### src/rtl/mem_arb_pkg.sv
// rtl/mem_arb_pkg.sv - shared state, grant and command encodings for mem_arbiter
package mem_arb_pkg;

  typedef enum logic [1:0] {
    IDLE  = 2'd0,
    ISSUE = 2'd1,
    RDATA = 2'd2
  } state_e;

  typedef enum logic {
    GNT_IMEM = 1'b0,
    GNT_DMEM = 1'b1
  } gnt_e;

  localparam logic CMD_RD = 1'b0;
  localparam logic CMD_WR = 1'b1;

endpackage

### src/rtl/mem_arbiter_if.sv
// rtl/mem_arbiter_if.sv - imem, dmem and downstream memory port bundle for mem_arbiter
interface mem_arbiter_if #(
  parameter int p_ADDR_BITS = 32,
  parameter int p_DATA_BITS = 32,
  parameter int p_STRB_BITS = p_DATA_BITS / 8
);

  logic [p_ADDR_BITS-1:0] imem_addr;
  logic [1:0]             imem_size;
  logic                   imem_valid;
  logic                   imem_ready;
  logic                   imem_r_valid;
  logic                   imem_r_ready;
  logic [p_DATA_BITS-1:0] imem_r_data;

  logic [p_ADDR_BITS-1:0] dmem_addr;
  logic                   dmem_cmd;
  logic [1:0]             dmem_size;
  logic                   dmem_valid;
  logic                   dmem_ready;
  logic                   dmem_r_valid;
  logic                   dmem_r_ready;
  logic [p_DATA_BITS-1:0] dmem_r_data;
  logic                   dmem_w_valid;
  logic                   dmem_w_ready;
  logic [p_STRB_BITS-1:0] dmem_w_strb;
  logic [p_DATA_BITS-1:0] dmem_w_data;

  logic [p_ADDR_BITS-1:0] mem_addr;
  logic                   mem_cmd;
  logic [1:0]             mem_size;
  logic                   mem_valid;
  logic                   mem_ready;
  logic                   mem_r_valid;
  logic                   mem_r_ready;
  logic [p_DATA_BITS-1:0] mem_r_data;
  logic                   mem_w_valid;
  logic                   mem_w_ready;
  logic [p_STRB_BITS-1:0] mem_w_strb;
  logic [p_DATA_BITS-1:0] mem_w_data;

  // Arbiter view
  modport slave (
    input  imem_addr, imem_size, imem_valid, imem_r_ready,
    output imem_ready, imem_r_valid, imem_r_data,
    input  dmem_addr, dmem_cmd, dmem_size, dmem_valid, dmem_r_ready,
    input  dmem_w_valid, dmem_w_strb, dmem_w_data,
    output dmem_ready, dmem_r_valid, dmem_r_data, dmem_w_ready,
    output mem_addr, mem_cmd, mem_size, mem_valid, mem_r_ready,
    output mem_w_valid, mem_w_strb, mem_w_data,
    input  mem_ready, mem_r_valid, mem_r_data, mem_w_ready
  );

  // Core and memory controller view
  modport master (
    output imem_addr, imem_size, imem_valid, imem_r_ready,
    input  imem_ready, imem_r_valid, imem_r_data,
    output dmem_addr, dmem_cmd, dmem_size, dmem_valid, dmem_r_ready,
    output dmem_w_valid, dmem_w_strb, dmem_w_data,
    input  dmem_ready, dmem_r_valid, dmem_r_data, dmem_w_ready,
    input  mem_addr, mem_cmd, mem_size, mem_valid, mem_r_ready,
    input  mem_w_valid, mem_w_strb, mem_w_data,
    output mem_ready, mem_r_valid, mem_r_data, mem_w_ready
  );

endinterface

### src/rtl/mem_arb_pick.sv
// rtl/mem_arb_pick.sv - winner select; MEM_ARB_RR_EN selects round-robin, else dmem-first priority
module mem_arb_pick
  import mem_arb_pkg::*;
(
  input  logic elig_imem,
  input  logic elig_dmem,
  input  gnt_e last_gnt,
  output logic any,
  output gnt_e win
);

`ifdef MEM_ARB_RR_EN
  always_comb begin
    any = elig_imem | elig_dmem;
    win = GNT_IMEM;
    if (elig_imem && elig_dmem)
      win = (last_gnt == GNT_IMEM) ? GNT_DMEM : GNT_IMEM;
    else if (elig_dmem)
      win = GNT_DMEM;
  end
`else
  gnt_e unused_last_gnt;
  assign unused_last_gnt = last_gnt;

  always_comb begin
    any = elig_imem | elig_dmem;
    win = elig_dmem ? GNT_DMEM : GNT_IMEM;
  end
`endif

endmodule

### src/rtl/mem_arbiter.sv
// rtl/mem_arbiter.sv - imem/dmem to single memory port arbiter, one transaction at a time
// Arbitration policy set by MEM_ARB_RR_EN inside mem_arb_pick.
module mem_arbiter
  import mem_arb_pkg::*;
#(
  parameter int p_ADDR_BITS = 32,
  parameter int p_DATA_BITS = 32,
  parameter int p_STRB_BITS = p_DATA_BITS / 8
) (
  input  logic          clk,
  input  logic          rst,
  mem_arbiter_if.slave  bus
);

  state_e                 state;
  gnt_e                   gnt;
  gnt_e                   last_gnt;
  gnt_e                   win;
  logic                   any;
  logic                   elig_imem;
  logic                   elig_dmem;
  logic                   grant;
  logic                   r_ready;
  logic                   cmd_done;

  logic [p_ADDR_BITS-1:0] addr_q;
  logic                   cmd_q;
  logic [1:0]             size_q;
  logic [p_STRB_BITS-1:0] strb_q;
  logic [p_DATA_BITS-1:0] data_q;
  logic                   valid_q;
  logic                   w_valid_q;

  // A dmem write is only eligible once its data is present, so it never blocks imem.
  assign elig_imem = bus.imem_valid;
  assign elig_dmem = bus.dmem_valid && (bus.dmem_cmd == CMD_RD || bus.dmem_w_valid);

  mem_arb_pick u_pick (
    .elig_imem (elig_imem),
    .elig_dmem (elig_dmem),
    .last_gnt  (last_gnt),
    .any       (any),
    .win       (win)
  );

  // rst gates the combinational readies so nothing is accepted while held in reset.
  assign grant            = rst && (state == IDLE) && any;
  assign bus.imem_ready   = grant && (win == GNT_IMEM);
  assign bus.dmem_ready   = grant && (win == GNT_DMEM);
  assign bus.dmem_w_ready = bus.dmem_ready && (bus.dmem_cmd == CMD_WR);

  assign r_ready           = (state == RDATA) &&
                             ((gnt == GNT_IMEM) ? bus.imem_r_ready : bus.dmem_r_ready);
  assign bus.mem_r_ready   = r_ready;
  assign bus.imem_r_valid  = (state == RDATA) && (gnt == GNT_IMEM) && bus.mem_r_valid;
  assign bus.dmem_r_valid  = (state == RDATA) && (gnt == GNT_DMEM) && bus.mem_r_valid;
  assign bus.imem_r_data   = bus.mem_r_data;
  assign bus.dmem_r_data   = bus.mem_r_data;

  assign bus.mem_addr    = addr_q;
  assign bus.mem_cmd     = cmd_q;
  assign bus.mem_size    = size_q;
  assign bus.mem_w_strb  = strb_q;
  assign bus.mem_w_data  = data_q;
  assign bus.mem_valid   = valid_q;
  assign bus.mem_w_valid = w_valid_q;

  assign cmd_done = bus.mem_ready && (cmd_q == CMD_RD || bus.mem_w_ready);

  always_ff @(posedge clk or negedge rst) begin
    if (!rst) begin
      state     <= IDLE;
      gnt       <= GNT_IMEM;
      last_gnt  <= GNT_IMEM;
      addr_q    <= '0;
      cmd_q     <= CMD_RD;
      size_q    <= '0;
      strb_q    <= '0;
      data_q    <= '0;
      valid_q   <= 1'b0;
      w_valid_q <= 1'b0;
    end else begin
      case (state)
        IDLE: begin
          if (any) begin
            state    <= ISSUE;
            gnt      <= win;
            last_gnt <= win;
            valid_q  <= 1'b1;
            if (win == GNT_DMEM) begin
              addr_q    <= bus.dmem_addr;
              cmd_q     <= bus.dmem_cmd;
              size_q    <= bus.dmem_size;
              strb_q    <= (bus.dmem_cmd == CMD_WR) ? bus.dmem_w_strb : '0;
              data_q    <= (bus.dmem_cmd == CMD_WR) ? bus.dmem_w_data : '0;
              w_valid_q <= (bus.dmem_cmd == CMD_WR);
            end else begin
              addr_q    <= bus.imem_addr;
              cmd_q     <= CMD_RD;
              size_q    <= bus.imem_size;
              strb_q    <= '0;
              data_q    <= '0;
              w_valid_q <= 1'b0;
            end
          end
        end
        ISSUE: begin
          if (cmd_done) begin
            valid_q   <= 1'b0;
            w_valid_q <= 1'b0;
            state     <= (cmd_q == CMD_WR) ? IDLE : RDATA;
          end
        end
        RDATA: begin
          if (bus.mem_r_valid && r_ready)
            state <= IDLE;
        end
        default: state <= IDLE;
      endcase
    end
  end

endmodule

### src/flat_wrapper.sv
// flat-port wrapper written by rule: the top's interface ports become plain ports
module mem_arbiter_flat import mem_arb_pkg::*;
#(
  parameter int p_ADDR_BITS = 32,
  parameter int p_DATA_BITS = 32,
  parameter int p_STRB_BITS = p_DATA_BITS / 8
)
  (clk, rst, bus_imem_addr, bus_imem_size, bus_imem_valid, bus_imem_r_ready, bus_imem_ready, bus_imem_r_valid, bus_imem_r_data, bus_dmem_addr, bus_dmem_cmd, bus_dmem_size, bus_dmem_valid, bus_dmem_r_ready, bus_dmem_w_valid, bus_dmem_w_strb, bus_dmem_w_data, bus_dmem_ready, bus_dmem_r_valid, bus_dmem_r_data, bus_dmem_w_ready, bus_mem_addr, bus_mem_cmd, bus_mem_size, bus_mem_valid, bus_mem_r_ready, bus_mem_w_valid, bus_mem_w_strb, bus_mem_w_data, bus_mem_ready, bus_mem_r_valid, bus_mem_r_data, bus_mem_w_ready);
  mem_arbiter_if #(.p_ADDR_BITS(p_ADDR_BITS), .p_DATA_BITS(p_DATA_BITS), .p_STRB_BITS(p_STRB_BITS)) bus_i ();
  input  logic clk;
  input  logic rst;
  input wire logic [$bits(bus_i.imem_addr)-1:0] bus_imem_addr;
  input wire logic [$bits(bus_i.imem_size)-1:0] bus_imem_size;
  input wire logic [$bits(bus_i.imem_valid)-1:0] bus_imem_valid;
  input wire logic [$bits(bus_i.imem_r_ready)-1:0] bus_imem_r_ready;
  output wire logic [$bits(bus_i.imem_ready)-1:0] bus_imem_ready;
  output wire logic [$bits(bus_i.imem_r_valid)-1:0] bus_imem_r_valid;
  output wire logic [$bits(bus_i.imem_r_data)-1:0] bus_imem_r_data;
  input wire logic [$bits(bus_i.dmem_addr)-1:0] bus_dmem_addr;
  input wire logic [$bits(bus_i.dmem_cmd)-1:0] bus_dmem_cmd;
  input wire logic [$bits(bus_i.dmem_size)-1:0] bus_dmem_size;
  input wire logic [$bits(bus_i.dmem_valid)-1:0] bus_dmem_valid;
  input wire logic [$bits(bus_i.dmem_r_ready)-1:0] bus_dmem_r_ready;
  input wire logic [$bits(bus_i.dmem_w_valid)-1:0] bus_dmem_w_valid;
  input wire logic [$bits(bus_i.dmem_w_strb)-1:0] bus_dmem_w_strb;
  input wire logic [$bits(bus_i.dmem_w_data)-1:0] bus_dmem_w_data;
  output wire logic [$bits(bus_i.dmem_ready)-1:0] bus_dmem_ready;
  output wire logic [$bits(bus_i.dmem_r_valid)-1:0] bus_dmem_r_valid;
  output wire logic [$bits(bus_i.dmem_r_data)-1:0] bus_dmem_r_data;
  output wire logic [$bits(bus_i.dmem_w_ready)-1:0] bus_dmem_w_ready;
  output wire logic [$bits(bus_i.mem_addr)-1:0] bus_mem_addr;
  output wire logic [$bits(bus_i.mem_cmd)-1:0] bus_mem_cmd;
  output wire logic [$bits(bus_i.mem_size)-1:0] bus_mem_size;
  output wire logic [$bits(bus_i.mem_valid)-1:0] bus_mem_valid;
  output wire logic [$bits(bus_i.mem_r_ready)-1:0] bus_mem_r_ready;
  output wire logic [$bits(bus_i.mem_w_valid)-1:0] bus_mem_w_valid;
  output wire logic [$bits(bus_i.mem_w_strb)-1:0] bus_mem_w_strb;
  output wire logic [$bits(bus_i.mem_w_data)-1:0] bus_mem_w_data;
  input wire logic [$bits(bus_i.mem_ready)-1:0] bus_mem_ready;
  input wire logic [$bits(bus_i.mem_r_valid)-1:0] bus_mem_r_valid;
  input wire logic [$bits(bus_i.mem_r_data)-1:0] bus_mem_r_data;
  input wire logic [$bits(bus_i.mem_w_ready)-1:0] bus_mem_w_ready;
  assign bus_i.imem_addr = bus_imem_addr;
  assign bus_i.imem_size = bus_imem_size;
  assign bus_i.imem_valid = bus_imem_valid;
  assign bus_i.imem_r_ready = bus_imem_r_ready;
  assign bus_imem_ready = bus_i.imem_ready;
  assign bus_imem_r_valid = bus_i.imem_r_valid;
  assign bus_imem_r_data = bus_i.imem_r_data;
  assign bus_i.dmem_addr = bus_dmem_addr;
  assign bus_i.dmem_cmd = bus_dmem_cmd;
  assign bus_i.dmem_size = bus_dmem_size;
  assign bus_i.dmem_valid = bus_dmem_valid;
  assign bus_i.dmem_r_ready = bus_dmem_r_ready;
  assign bus_i.dmem_w_valid = bus_dmem_w_valid;
  assign bus_i.dmem_w_strb = bus_dmem_w_strb;
  assign bus_i.dmem_w_data = bus_dmem_w_data;
  assign bus_dmem_ready = bus_i.dmem_ready;
  assign bus_dmem_r_valid = bus_i.dmem_r_valid;
  assign bus_dmem_r_data = bus_i.dmem_r_data;
  assign bus_dmem_w_ready = bus_i.dmem_w_ready;
  assign bus_mem_addr = bus_i.mem_addr;
  assign bus_mem_cmd = bus_i.mem_cmd;
  assign bus_mem_size = bus_i.mem_size;
  assign bus_mem_valid = bus_i.mem_valid;
  assign bus_mem_r_ready = bus_i.mem_r_ready;
  assign bus_mem_w_valid = bus_i.mem_w_valid;
  assign bus_mem_w_strb = bus_i.mem_w_strb;
  assign bus_mem_w_data = bus_i.mem_w_data;
  assign bus_i.mem_ready = bus_mem_ready;
  assign bus_i.mem_r_valid = bus_mem_r_valid;
  assign bus_i.mem_r_data = bus_mem_r_data;
  assign bus_i.mem_w_ready = bus_mem_w_ready;
  mem_arbiter #(.p_ADDR_BITS(p_ADDR_BITS), .p_DATA_BITS(p_DATA_BITS), .p_STRB_BITS(p_STRB_BITS)) u_core (.clk(clk), .rst(rst), .bus(bus_i));
endmodule
### config.mk
export PLATFORM = ihp-sg13g2
export DESIGN_NAME = mem_arbiter_flat
export DESIGN_NICKNAME = d
export VERILOG_FILES = /design/src/rtl/mem_arb_pkg.sv /design/src/rtl/mem_arbiter_if.sv /design/src/rtl/mem_arb_pick.sv /design/src/rtl/mem_arbiter.sv /design/src/flat_wrapper.sv
export SDC_FILE = /design/constraint.sdc
export NUM_CORES = 1
export LEC_CHECK = 0
export BUFFER_PORTS_ARGS = -buffer_cell sg13g2_buf_4
export CAP_MARGIN = 20
export CORE_MARGIN = 17
export CORE_UTILIZATION = 44
export DETAILED_ROUTE_END_ITERATION = 8
export PLACE_DENSITY = 0.79
export SYNTH_ARGS = -nofsm -noshare
export SYNTH_HDL_FRONTEND = slang
export SYNTH_HIERARCHICAL = 1
export SYNTH_SLANG_ARGS = --single-unit
### constraint.sdc
create_clock -name clk -period 1.25 [get_ports clk]
set_input_delay 0.1875 -clock clk [delete_from_list [all_inputs] [get_ports clk]]
set_output_delay 0.1875 -clock clk [all_outputs]
set_load 0.01 [all_outputs]
; ---- After elaboration in Yosys (flattened, before gate mapping)
; Index checks and enable logic that the tools add are counted.
[op_classes]
mux = 19
eq_ne = 5
reduce_logical = 20
n_bitwise = 5
[ops]
columns = cell, count
row1 = $mux W32, 3
row2 = $logic_and A1 B1 Y1, 13
row3 = $mux W2, 5
row4 = $mux W4, 2
row5 = $mux W1, 6
row6 = $pmux W2 S3, 1
row7 = $reduce_and A3 Y1, 2
row8 = $ne A2 B1 Y1 const B, 2
row9 = $not A1 Y1, 4
row10 = $pmux W1 S2, 2
row11 = $eq A2 B1 Y1 const B, 1
row12 = $eq A2 B2 Y1 const B, 1
row13 = $logic_not A2 Y1, 1
row14 = $logic_or A1 B1 Y1, 2
row15 = $ne A2 B2 Y1 const B, 1
row16 = $reduce_and A2 Y1, 1
row17 = $reduce_bool A2 Y1, 1
row18 = $or A1 B1 Y1, 1
[word_totals]
word_cells = 58
output_inout_bits = 143
in_bits = 147
ff_bits = 76

; ---- Logic depth before layout (Yosys ltp)
; Gate-level depths: netlist of run 1.
[depth]
word_depth = 7
depth_mapped = 8
mapped_depth_nobuf = 6

; ---- Modules after synthesis
; Netlist of run 1, hierarchy kept.
[modules_own_cells]
columns = mod, n_inst, cells_each, seq_area_each_um2, area_per_inst_um2
row1 = mem_arbiter, 1, 372, 3723.1, 6892.9
row2 = mem_arb_pick, 1, 2, 0.0, 16.3

; ---- Least setup slack after synthesis of run 1
; Ideal clock, no wire load.
[synth_timing]
path_type = input to output
from = input bus_dmem_w_valid
to = output bus_dmem_w_ready
arrival_ps = 923
path_slack_ps = 139
required_time_ps = 1062
path_stages = 8
path_buffers = 2
path_cell_list = nand2b_1 -> and2_1 -> or2_1 -> nor2b_2 -> nand3_1 -> buf_4 -> buf_4 -> nor2_1
[synth_between]
elab_chain_len = 6
word_cells_on_any_way = 7
cone_classes = mux (1) / bitwise (1) / reduce/logical (5)
[synth_lines]
columns = item, line_no
row1 = start: declaration, flat_wrapper.sv:24  ; input wire logic [$bits(bus_i.dmem_w_valid)-1:0] bus_dmem_w_valid;
row2 = $logic_or A1 B1 Y1, mem_arbiter.sv:36  ; assign elig_dmem = bus.dmem_valid && (bus.dmem_cmd == CMD_RD || bus.dmem_w_valid);
row3 = $logic_and A1 B1 Y1, mem_arbiter.sv:36
row4 = via u_core.elig_dmem, mem_arbiter.sv:21  ; logic elig_dmem;
row5 = $or A1 B1 Y1, mem_arb_pick.sv:26  ; any = elig_imem | elig_dmem;
row6 = via u_core.any, mem_arbiter.sv:19  ; logic any;
row7 = $logic_and A1 B1 Y1, mem_arbiter.sv:47  ; assign grant = rst && (state == IDLE) && any;
row8 = $logic_and A1 B1 Y1, mem_arbiter.sv:49  ; assign bus.dmem_ready = grant && (win == GNT_DMEM);
row9 = $logic_and A1 B1 Y1, mem_arbiter.sv:50  ; assign bus.dmem_w_ready = bus.dmem_ready && (bus.dmem_cmd == CMD_WR);
row10 = end: declaration, flat_wrapper.sv:30  ; output wire logic [$bits(bus_i.dmem_w_ready)-1:0] bus_dmem_w_ready;
; The timed path passes the listed nets, and every way through them passes these cells.

; ---- Worst setup path in the final report of run 1
; Same ends and word-level chain as after synthesis.

==> flow_summary.yaml, run 1 <==
final_layout:
  utilization_pct: 66.5
  n_antenna_cell: 0
  instances_no_fill: 563
  fillers: 691
  nets: 708
  drive_gt1_share_pct: 42.8
  area_delta_synth_final_pct: 45.2
  final_area_sq_mm: 0.0100
floorplan:
  start_util_pct: 45.8
  dieArea_sq_mm: 0.0254
  num_tap_cells: 0
  core_area_sq_mm: 0.0151
  die_h_microns: 159
  rows: 32
  ioPinCount: 290
  die_x_microns: 159
place:
  numPortBuffers: 193
  hpwl_microns: 13700
  place_area_sq_mm: 0.00954
  place_congestion: 0.579
  dp.cells: 535
clocking:
  clock_latency_ns: 0.33
  clockRootBuffer: "buf_4"
  cts.clk_slew.worst_paths_ns: 0.03
  clkSinkCount: 76
  cts_tree: "built"
  cts_htree_levels: 4
  clk_path_buf_depth: 2
  cts_buffers: 17
synth:
  synthesis.nets: 521
  postSynthAreaPerCell_sq_um: 18.5
  yosysWarnings: 5
  synth-seq-cells: 76
  ys_seq_area_share_pct: 53.9
  syn_area_sq_mm: 0.00691
  synth_cell_types: 24
  syn_inst: 374
run_status:
  status: "finished with violations"
  failed_checks: "fanout limit"
route:
  dr.pass1.iters: 4
  drc: 0
  wl_per_cell_microns: 28.7
  viasPerCell: 5.45
  antenna_left: 0
  wl_microns: 16100
  drt_iter0_markers: 141
  dr_total_vias: 3070
setup_path:
  slowest_delay_ns: 0.12
  worstPathArrival_ns: 1.04
  start_kind: "primary input"
  crit_top_cell: "buf_4"
  critPathMaxFanout: 7
  r2r-start: "u_core/state[0]"
  crit_path_start: "bus_dmem_w_valid"
  worstPathCellList: "buf_4, nand2b_1, and2_1, or2_1, nor2b_2, nand3_1, buf_4, nor2_1, buf_4"
  critPathSlowestCell: "nor2b_2"
  crit_required_ns: 1.06
  cp-end-kind: "primary output"
  critPathKind: "primary input to primary output"
sta:
  setup-tns-final_ns: 0
  grt_setup_unrepaired: "true"
  period_share_pct: 98.4
  skew_ns: 0.00360
  timing.final.hold_violations: 0
  fmax_ghz: 0.813
  drv_fanout: 1
  max_slew_margin_pct: 90.3
  drv_slew: 0
  whs_ns: 0.0294
  worst_slew_pin_slew_ns: 0.244
  fin_crit_ns: 1.23
  setup_violations: 0
pwr:
  p_leak_nw: 421
  power_density_mw_per_mm2: 968
  ir_drop_mv: 16.7
flow_run:
  maxCapViolCount: 0
grt:
  grt_usage_pct: 8.62
  grt_max_degree: 17
  grt_pass1_vias: 3447
  antenna_found_initial: 0
  gr-total-overflow: 0
  grt_pass1_wl_microns: 24800
hold_path:
  hp-class: "primary input to register"
  hp-start: "bus_dmem_w_data[15]"
==> repair_timing <==
action | in CTS | in global routing
endpoints found under the setup margin | 3 | 5
pin swaps | 0 | 1
hold buffers | 0 | 1
resized for setup | 5 | 1
hold endpoints to repair | 0 | 1
setup buffers | 0 | 6
==> placed cells by master, fill, tap and decap left out, drive strengths merged <==
master and count:
a21o 2, a21oi 1, a221oi 1, and2 4, and3 3, and4 1, buf 269, dfrbpq 76
dlygate4sd3 1, inv 45, mux2 70, nand2 2, nand2b 3, nand3 2, nor2 4, nor2b 2
nor4 1, o21ai 74, or2 1, or3 1
==> synth_stat cells <==
library cell / n / share of area (%)
buf_8: 4 / 1.4
nand2b_1: 3 / 0.39
and4_1: 1 / 0.21
nand3_1: 2 / 0.26
a21oi_1: 1 / 0.13
mux2_1: 70 / 18
nor2b_2: 1 / 0.18
buf_2: 6 / 0.79
dfrbpq_1: 76 / 54
nor2b_1: 1 / 0.13
nand2_1: 2 / 0.21
and3_1: 3 / 0.55
inv_1: 41 / 3.2
a221oi_1: 1 / 0.21
nor2_2: 1 / 0.16
nor4_1: 1 / 0.16
buf_4: 6 / 1.3
or2_1: 1 / 0.13
and2_1: 4 / 0.53
or3_1: 1 / 0.18
o21ai_1: 74 / 9.7
nor2_1: 3 / 0.32
buf_1: 69 / 7.2
a21o_1: 2 / 0.37
==> routing by layer <==
metal / GRT usage (%) / vias to the layer above / wire [microns] / part of all wire [%]
Metal4: 0.445 / 0 / 295 / 1.8
Metal3: 13.4 / 69 / 7140 / 44
Metal1: - / 1624 / - / -
Metal2: 21.7 / 1377 / 8700 / 54
Metal5: 0 / - / 0 / 0
==> final cells by class <==
type / count / area (sq um) / area share (%)
Clock buffer: 17 / 392 / 3.91
Clock inverter: 4 / 21.8 / 0.217
Inverter: 41 / 225 / 2.24
Multi-Input combinational cell: 172 / 2240 / 22.3
Sequential cell: 76 / 3730 / 37.1
Timing Repair Buffer: 253 / 3430 / 34.2
==> metrics by stage <==
step                      total power, mW  setup WS [ns]
after global placement               8.04         0.0257
after CTS                            9.77        0.00237
after global routing                 10.2        -0.0304
final                                9.72         0.0194
after floorplan                      6.35          0.139
after detailed placement             8.14        -0.0603
==> path summary, 6_finish.rpt <==
path                                        endpoint  slack [ns]  depth (start not counted)
max                                 bus_dmem_w_ready        0.02                          9
min                        u_core/bus.mem_w_data[15]        0.03                          3
max reg2reg                u_core/bus.mem_w_data[19]        0.13                          8
min reg2reg                 u_core/bus.mem_w_data[6]        0.30                          2
max in group asynchronous    u_core/bus.mem_addr[18]        0.69                          3
min in group asynchronous  u_core/bus.mem_w_data[25]        0.06                          1
==> flip-flops by register name (all words and copies together) (netlist names) <==
register and flops:
u_core/bus.mem_addr 32, u_core/bus.mem_cmd 1, u_core/bus.mem_size 2, u_core/bus.mem_valid 1
u_core/bus.mem_w_data 32, u_core/bus.mem_w_strb 4, u_core/bus.mem_w_valid 1, u_core/last_gnt 1
u_core/state 2
==> critical path, delay by kind of cell <==
kind | cells | cell delay [ns]
buffers and inverters | 3 | 0.28
and+or+nand+nor | 6 | 0.57
==> power by group <==
group,total [mW],internal [mW],switching (mW)
Sequential,5.01,4.62,0.392
Combinational,3.11,1.93,1.19
Clock,1.60,0.973,0.624
==> cell families after synthesis <==
logic type | after synthesis | synth area share, %
AOI/OAI and AO/OA | 78 | 10.4
muxes | 70 | 18.4
buffers and inverters | 126 | 13.9
DFF | 76 | 53.9
and+or+nand+nor | 24 | 3.41
Note: power is estimated with default switching activity, not from simulation.
==> inputs of run 2 (changes only) <==
--- a/config.mk
+++ b/config.mk
@@ -5,12 +5,13 @@
 export SDC_FILE = /design/constraint.sdc
 export NUM_CORES = 1
 export LEC_CHECK = 0
-export BUFFER_PORTS_ARGS = -buffer_cell sg13g2_buf_4
 export CAP_MARGIN = 20
 export CORE_MARGIN = 17
-export CORE_UTILIZATION = 44
+export CORE_UTILIZATION = 53
 export DETAILED_ROUTE_END_ITERATION = 8
-export PLACE_DENSITY = 0.79
+export DONT_BUFFER_PORTS = 1
+export MAX_ROUTING_LAYER = Metal4
+export PLACE_DENSITY = 0.67
 export SYNTH_ARGS = -nofsm -noshare
 export SYNTH_HDL_FRONTEND = slang
 export SYNTH_HIERARCHICAL = 1
==> run 2 against run 1 <==
The flow still finishes with violations (fanout limit). Die area decreased by 13%. Setup slack better by 0.041 ns. Core utilization fell by 4.5 points. Global-route usage is 3.4 points higher. Via count fell by 17%. Critical endpoint unchanged.
==> flow_summary.yaml, run 2 (synthesized netlist as in run 1, its figures left out) <==
setup_path:
  worstPathCellList: "buf_2, nor2b_2, nand3_1, buf_4, nor2_2"
  worstPathArrival_ns: 1.00
  critPathSlowestCell: "dfrbpq_2"
  cp.buffers_inverters: 2
  critPathMaxFanout: 8
  slowest_delay_ns: 0.20
  reg2reg_slack_ns: 0.22
  critPathKind: "register to primary output"
  start_kind: "register"
  cp-end-kind: "primary output"
  crit_family: "simple AND/OR/NAND/NOR gates"
  crit_required_ns: 1.06
grt:
  grt_pass1_vias: 2692
  use_metal4_pct: 0.440
  metal3_usage_pct: 12.5
  antenna_found_initial: 0
  gr-total-overflow: 0
  metal2_usage_pct: 23.0
  grt_pass1_wl_microns: 20600
  grt_max_degree: 62
  grt_usage_pct: 12.0
  top_usage_layer: "Metal2"
floorplan:
  dieArea_sq_mm: 0.0220
  die_h_microns: 148
  rows: 29
  start_util_pct: 55.4
  core_area_sq_mm: 0.0125
  ioPinCount: 290
  die_x_microns: 148
  num_tap_cells: 0
clocking:
  clkSinkCount: 76
  cts_tree: "built"
  clk_path_buf_depth: 2
  cts.clk_slew.worst_paths_ns: 0.03
  clock_latency_ns: 0.33
  cts_htree_levels: 4
  clockRootBuffer: "buf_4"
  cts_buffers: 17
final_layout:
  instances_no_fill: 391
  n_antenna_cell: 0
  fillers: 616
  area_delta_synth_final_pct: 11.8
  nets: 536
  drive_gt1_share_pct: 11.5
  final_cell_mix: "74 x o21ai_1, 74 x dfrbpq_1, 70 x mux2_1"
place:
  numPortBuffers: 0
  dp.cells: 321
  place_congestion: 0.719
  hpwl_microns: 10600
run_status:
  status: "finished with violations"
  failed_checks: "fanout limit"
route:
  wl_metal2_microns: 8310
  dr_total_vias: 2544
  viasPerCell: 6.51
  wl_microns: 14600
  antenna_left: 0
  wl_per_cell_microns: 37.2
  wl_metal3_microns: 6030
  wl_metal4_microns: 223
  drc: 0
  dr.pass1.iters: 6
  drt_iter0_markers: 135
pwr:
  p_total_mw: 8.51
  power_density_mw_per_mm2: 1100
  p_leak_nw: 356
  ir_drop_mv: 10.1
sta:
  worst_slew_pin_slew_ns: 0.211
  period_share_pct: 95.1
  drv_fanout: 2
  fin_crit_ns: 1.19
  whs_ns: 0.0389
  skew_ns: 0.00229
  drv_slew: 0
  setup_violations: 0
  timing.final.hold_violations: 0
  max_slew_margin_pct: 91.6
  fmax_ghz: 0.841
flow_run:
  maxCapViolCount: 0
hold_path:
  hp-class: "primary input to register"
[run 2: final cells by class]
| type | instances | area (sq um) | share of cell area, % |
|---|---|---|---|
| multi-input combinational | 172 | 2250 | 29.1 |
| inverter | 41 | 225 | 2.91 |
| sequential | 76 | 3730 | 48.2 |
| clock inverter | 4 | 21.8 | 0.282 |
| timing repair buffer | 81 | 1110 | 14.4 |
| clock buffer | 17 | 392 | 5.07 |
[run 2: metal layers]
metal	vias to the layer above	share of wire (%)
Metal5	-	0
Metal4	0	1.5
Metal3	63	41
Metal2	1209	57
Metal1	1272	-
[run 2: metrics by stage]
| step | setup WS, ns | util [%] | setup TNS [ns] | instance area (sq um) |
|---|---|---|---|---|
| global placement | 0.0764 | 52.4 | 0 | 6540 |
| detailed placement | 0.0155 | 52.4 | 0 | 6540 |
| CTS | -0.0399 | 60.8 | -0.125 | 7580 |
| floorplan | 0.139 | - | 0 | 6910 |
| global route | -0.0239 | 62.0 | -0.0291 | 7730 |
| finish | 0.0608 | 62.0 | 0 | 7730 |
[run 2: timing repair]
action | in CTS | in global routing
hold buffers | 38 | 2
setup endpoints to repair | 5 | 6
gates resized for setup | 1 | 6
setup buffers | 1 | 6
pin swaps | 0 | 2
hold endpoints to repair | 52 | 4
[run 2: where the power goes]
| group | internal [mW] | switching, mW |
|---|---|---|
| logic | 0.927 | 0.681 |
| clock network | 0.973 | 0.619 |
| registers | 4.62 | 0.682 |
| total | 6.52 | 1.98 |
[run 2: worst paths after layout]
| kind | from | cells past startpoint | end |
|---|---|---|---|
| max in group asynchronous | rst | 2 | u_core/bus.mem_addr[17] |
| setup reg to reg | u_core/state[0] | 6 | u_core/bus.mem_addr[7] |
| hold reg to reg | u_core/bus.mem_w_data[18] | 2 | u_core/bus.mem_w_data[18] |
| setup / recovery | u_core/state[0] | 5 | bus_dmem_w_ready |
| hold / removal | bus_mem_ready | 2 | u_core/state[1] |
| min in group asynchronous | rst | 1 | u_core/state[1] |
[run 2: worst reg2reg max path: stages (launching register included)]
cell	delay, ns
dfrbpq_2	0.20
nand2b_2	0.12
nor2_2	0.09
buf_1	0.11
buf_8	0.09
buf_2	0.13
mux2_1	0.18
==> inputs of run 3 (changes only) <==
--- a/config.mk
+++ b/config.mk
@@ -5,6 +5,7 @@
 export SDC_FILE = /design/constraint.sdc
 export NUM_CORES = 1
 export LEC_CHECK = 0
+export ABC_AREA = 1
 export CAP_MARGIN = 20
 export CORE_MARGIN = 17
 export CORE_UTILIZATION = 53
==> run 3 against run 2 <==
The flow finishes with violations (hold timing, fanout limit). Global-route usage grew 0.95 points. Non-clock buffer count grew 20. Clock power is essentially flat. Synthesized cell count up 21%. First-iteration DRC count rose by 13%. Sequential share of layout area down 0.29 points. Clock skew rose by 0.0015 ns. Via count increased by 19%. Die area down 2.2%. Area after synthesis shrank 2.8%. Sequential cell count unchanged. Critical endpoint unchanged. Largest power group unchanged.
==> flow_summary.yaml, run 3 <==
run_status:
  status: "finished with violations"
  failed_checks: "hold timing, fanout limit"
place:
  place_congestion: 0.794
  dp_worst_setup_slack_ns: -0.000528
  numPortBuffers: 0
  hpwl_microns: 10800
  place_area_sq_mm: 0.00654
setup_path:
  start_kind: "register"
  crit_required_ns: 1.06
  cp-end-kind: "primary output"
  crit_top_cell: "nand3_1"
  worstPathCellList: "inv_2, nand3_1, inv_4, nand3_1, buf_4, nor2_2"
  critPathKind: "register to primary output"
  worstPathArrival_ns: 1.01
  critPathMaxFanout: 2
  critPathSlowestCell: "dfrbpq_2"
  slowest_delay_ns: 0.19
sta:
  timing.final.hold_violations: 42
  fin_crit_ns: 1.19
  drv_fanout: 2
  drv_slew: 0
  whs_ns: -0.0217
  setup_violations: 0
  grt_setup_unrepaired: "true"
  max_slew_margin_pct: 88.0
  skew_ns: 0.00374
  period_share_pct: 95.4
  worst_slew_pin_slew_ns: 0.300
  setup_slack_ns: 0.0570
  fmax_ghz: 0.838
clocking:
  cts_tree: "built"
  clk_path_buf_depth: 2
  cts_buffers: 17
  clock_latency_ns: 0.33
  cts.clk_slew.worst_paths_ns: 0.03
  clockRootBuffer: "buf_4"
  cts_htree_levels: 4
  clkSinkCount: 76
route:
  drt_iter0_markers: 153
  antenna_left: 0
  wl_metal4_microns: 355
  drc: 0
  dr_total_vias: 3033
  wl_metal3_microns: 6450
  wl_metal2_microns: 8340
  wl_per_cell_microns: 31.3
  wl_microns: 15100
  dr.pass1.iters: 4
  viasPerCell: 6.27
synth:
  yosysMostFrequentCell: "buf_1"
  ys_seq_area_share_pct: 55.4
  netlist_top_cells_count: "83 x buf_1, 76 x dfrbpq_1, 72 x o21ai_1"
  synth_flop_cell: "dfrbpq_1"
  synth-seq-cells: 76
  synth_cell_types: 19
  synth_top_area_share_pct: 55.4
  synthesis.nets: 599
  synth_top_cell_by_area: "dfrbpq_1"
  postSynthAreaPerCell_sq_um: 14.9
  syn_area_sq_mm: 0.00672
  syn_inst: 452
  synthTopCellsByArea: "dfrbpq_1 55%, o21ai_1 9.7%, buf_1 9.0%"
  yosysWarnings: 5
floorplan:
  num_tap_cells: 0
  rows: 29
  die_h_microns: 147
  die_x_microns: 147
  dieArea_sq_mm: 0.0215
  start_util_pct: 54.8
  core_area_sq_mm: 0.0123
  ioPinCount: 290
pwr:
  ir_drop_mv: 10.9
  p_leak_nw: 345
  power_density_mw_per_mm2: 1070
grt:
  antenna_found_initial: 0
  gr-total-overflow: 0
  grt_pass1_vias: 2984
  grt_usage_pct: 13.0
  grt_pass1_wl_microns: 22100
  grt_max_degree: 59
final_layout:
  layout_commonest_cell: "dfrbpq_1"
  utilization_pct: 63.4
  nets: 629
  drive_gt1_share_pct: 10.5
  final_area_sq_mm: 0.00777
  area_delta_synth_final_pct: 15.8
  n_antenna_cell: 0
  final_cell_mix: "74 x dfrbpq_1, 72 x o21ai_1, 47 x nand2_1"
hold_path:
  hp-class: "primary input to async pin"
flow_run:
  maxCapViolCount: 0
[run 3: changes by cell type after synthesis, moves of 14 or more]
cell and change:
mux2_1 -70, nand2b_1 +31, buf_1 +14, nor2_1 +35
a21oi_1 +34, nand2_1 +46
[run 3: metrics by stage]
stage                TNS [ns]  total power, mW  instances
floorplan                   0             5.87        452
global placement            0             6.48        408
detailed placement  -0.000528             6.54        408
CTS                         0             8.26        473
global route          -0.0540             8.70        484
finish                      0             8.29        484
[run 3: final timing paths]
| kind | startpoint | end | slack [ns] | cells after the start |
|---|---|---|---|---|
| worst max register to register | u_core/state[0] | u_core/bus.mem_w_data[10] | 0.08 | 10 |
| worst min-delay path | rst | u_core/bus.mem_addr[16] | -0.02 | 0 |
| worst min register to register | u_core/bus.mem_w_data[24] | u_core/bus.mem_w_data[24] | 0.33 | 2 |
| worst max-delay path | u_core/state[0] | bus_dmem_w_ready | 0.06 | 6 |
| min in group clk | bus_imem_addr[31] | u_core/bus.mem_addr[31] | 0.02 | 2 |
| max in group asynchronous | rst | u_core/bus.mem_w_data[7] | 0.16 | 4 |
[run 3: repair_timing]
| action | 4_1_cts | 5_1_grt |
|---|---|---|
| hold buffers | 37 | 3 |
| setup buffers | 8 | 7 |
| gates resized for setup | 8 | 5 |
| endpoints found under the hold margin | 56 | 11 |
| pin swaps | 4 | 6 |
| setup endpoints to repair | 3 | 26 |
[run 3: cell type report]
class,count,area (sq um)
sequential,76,3730
fill,579,4490
timing repair buffer,101,1320
multi-input combinational,240,2050
clock inverter,4,21.8
inverter,46,267
clock buffer,17,392
[run 3: critical path: cells and delay by family, from the launching register on]
family	cells	cell delay, ns
flip-flops	1	0.19
AND/OR/NAND/NOR	3	0.30
buffers and inverters	3	0.18
[run 3: metal layers]
layer	up-vias	part of all wire [%]	track usage, %
Metal5	-	0	-
Metal4	0	2.3	0.257
Metal3	103	43	14.0
Metal2	1441	55	24.3
Metal1	1489	-	-
[run 3: kinds of logic (layout without fill, tap and decap cells)]
| group | Yosys count | after routing | synth area share, % |
|---|---|---|---|
| AO/OA/AOI/OAI | 108 | 108 | 14.6 |
| buffers and inverters | 136 | 168 | 14.3 |
| AND/OR/NAND/NOR | 132 | 132 | 15.6 |
| flip-flops | 76 | 76 | 55.4 |
[run 3: power breakdown]
group | internal, mW | switching (mW)
sequential | 4.53 | 0.630
combinational | 0.733 | 0.805
clock | 0.972 | 0.628
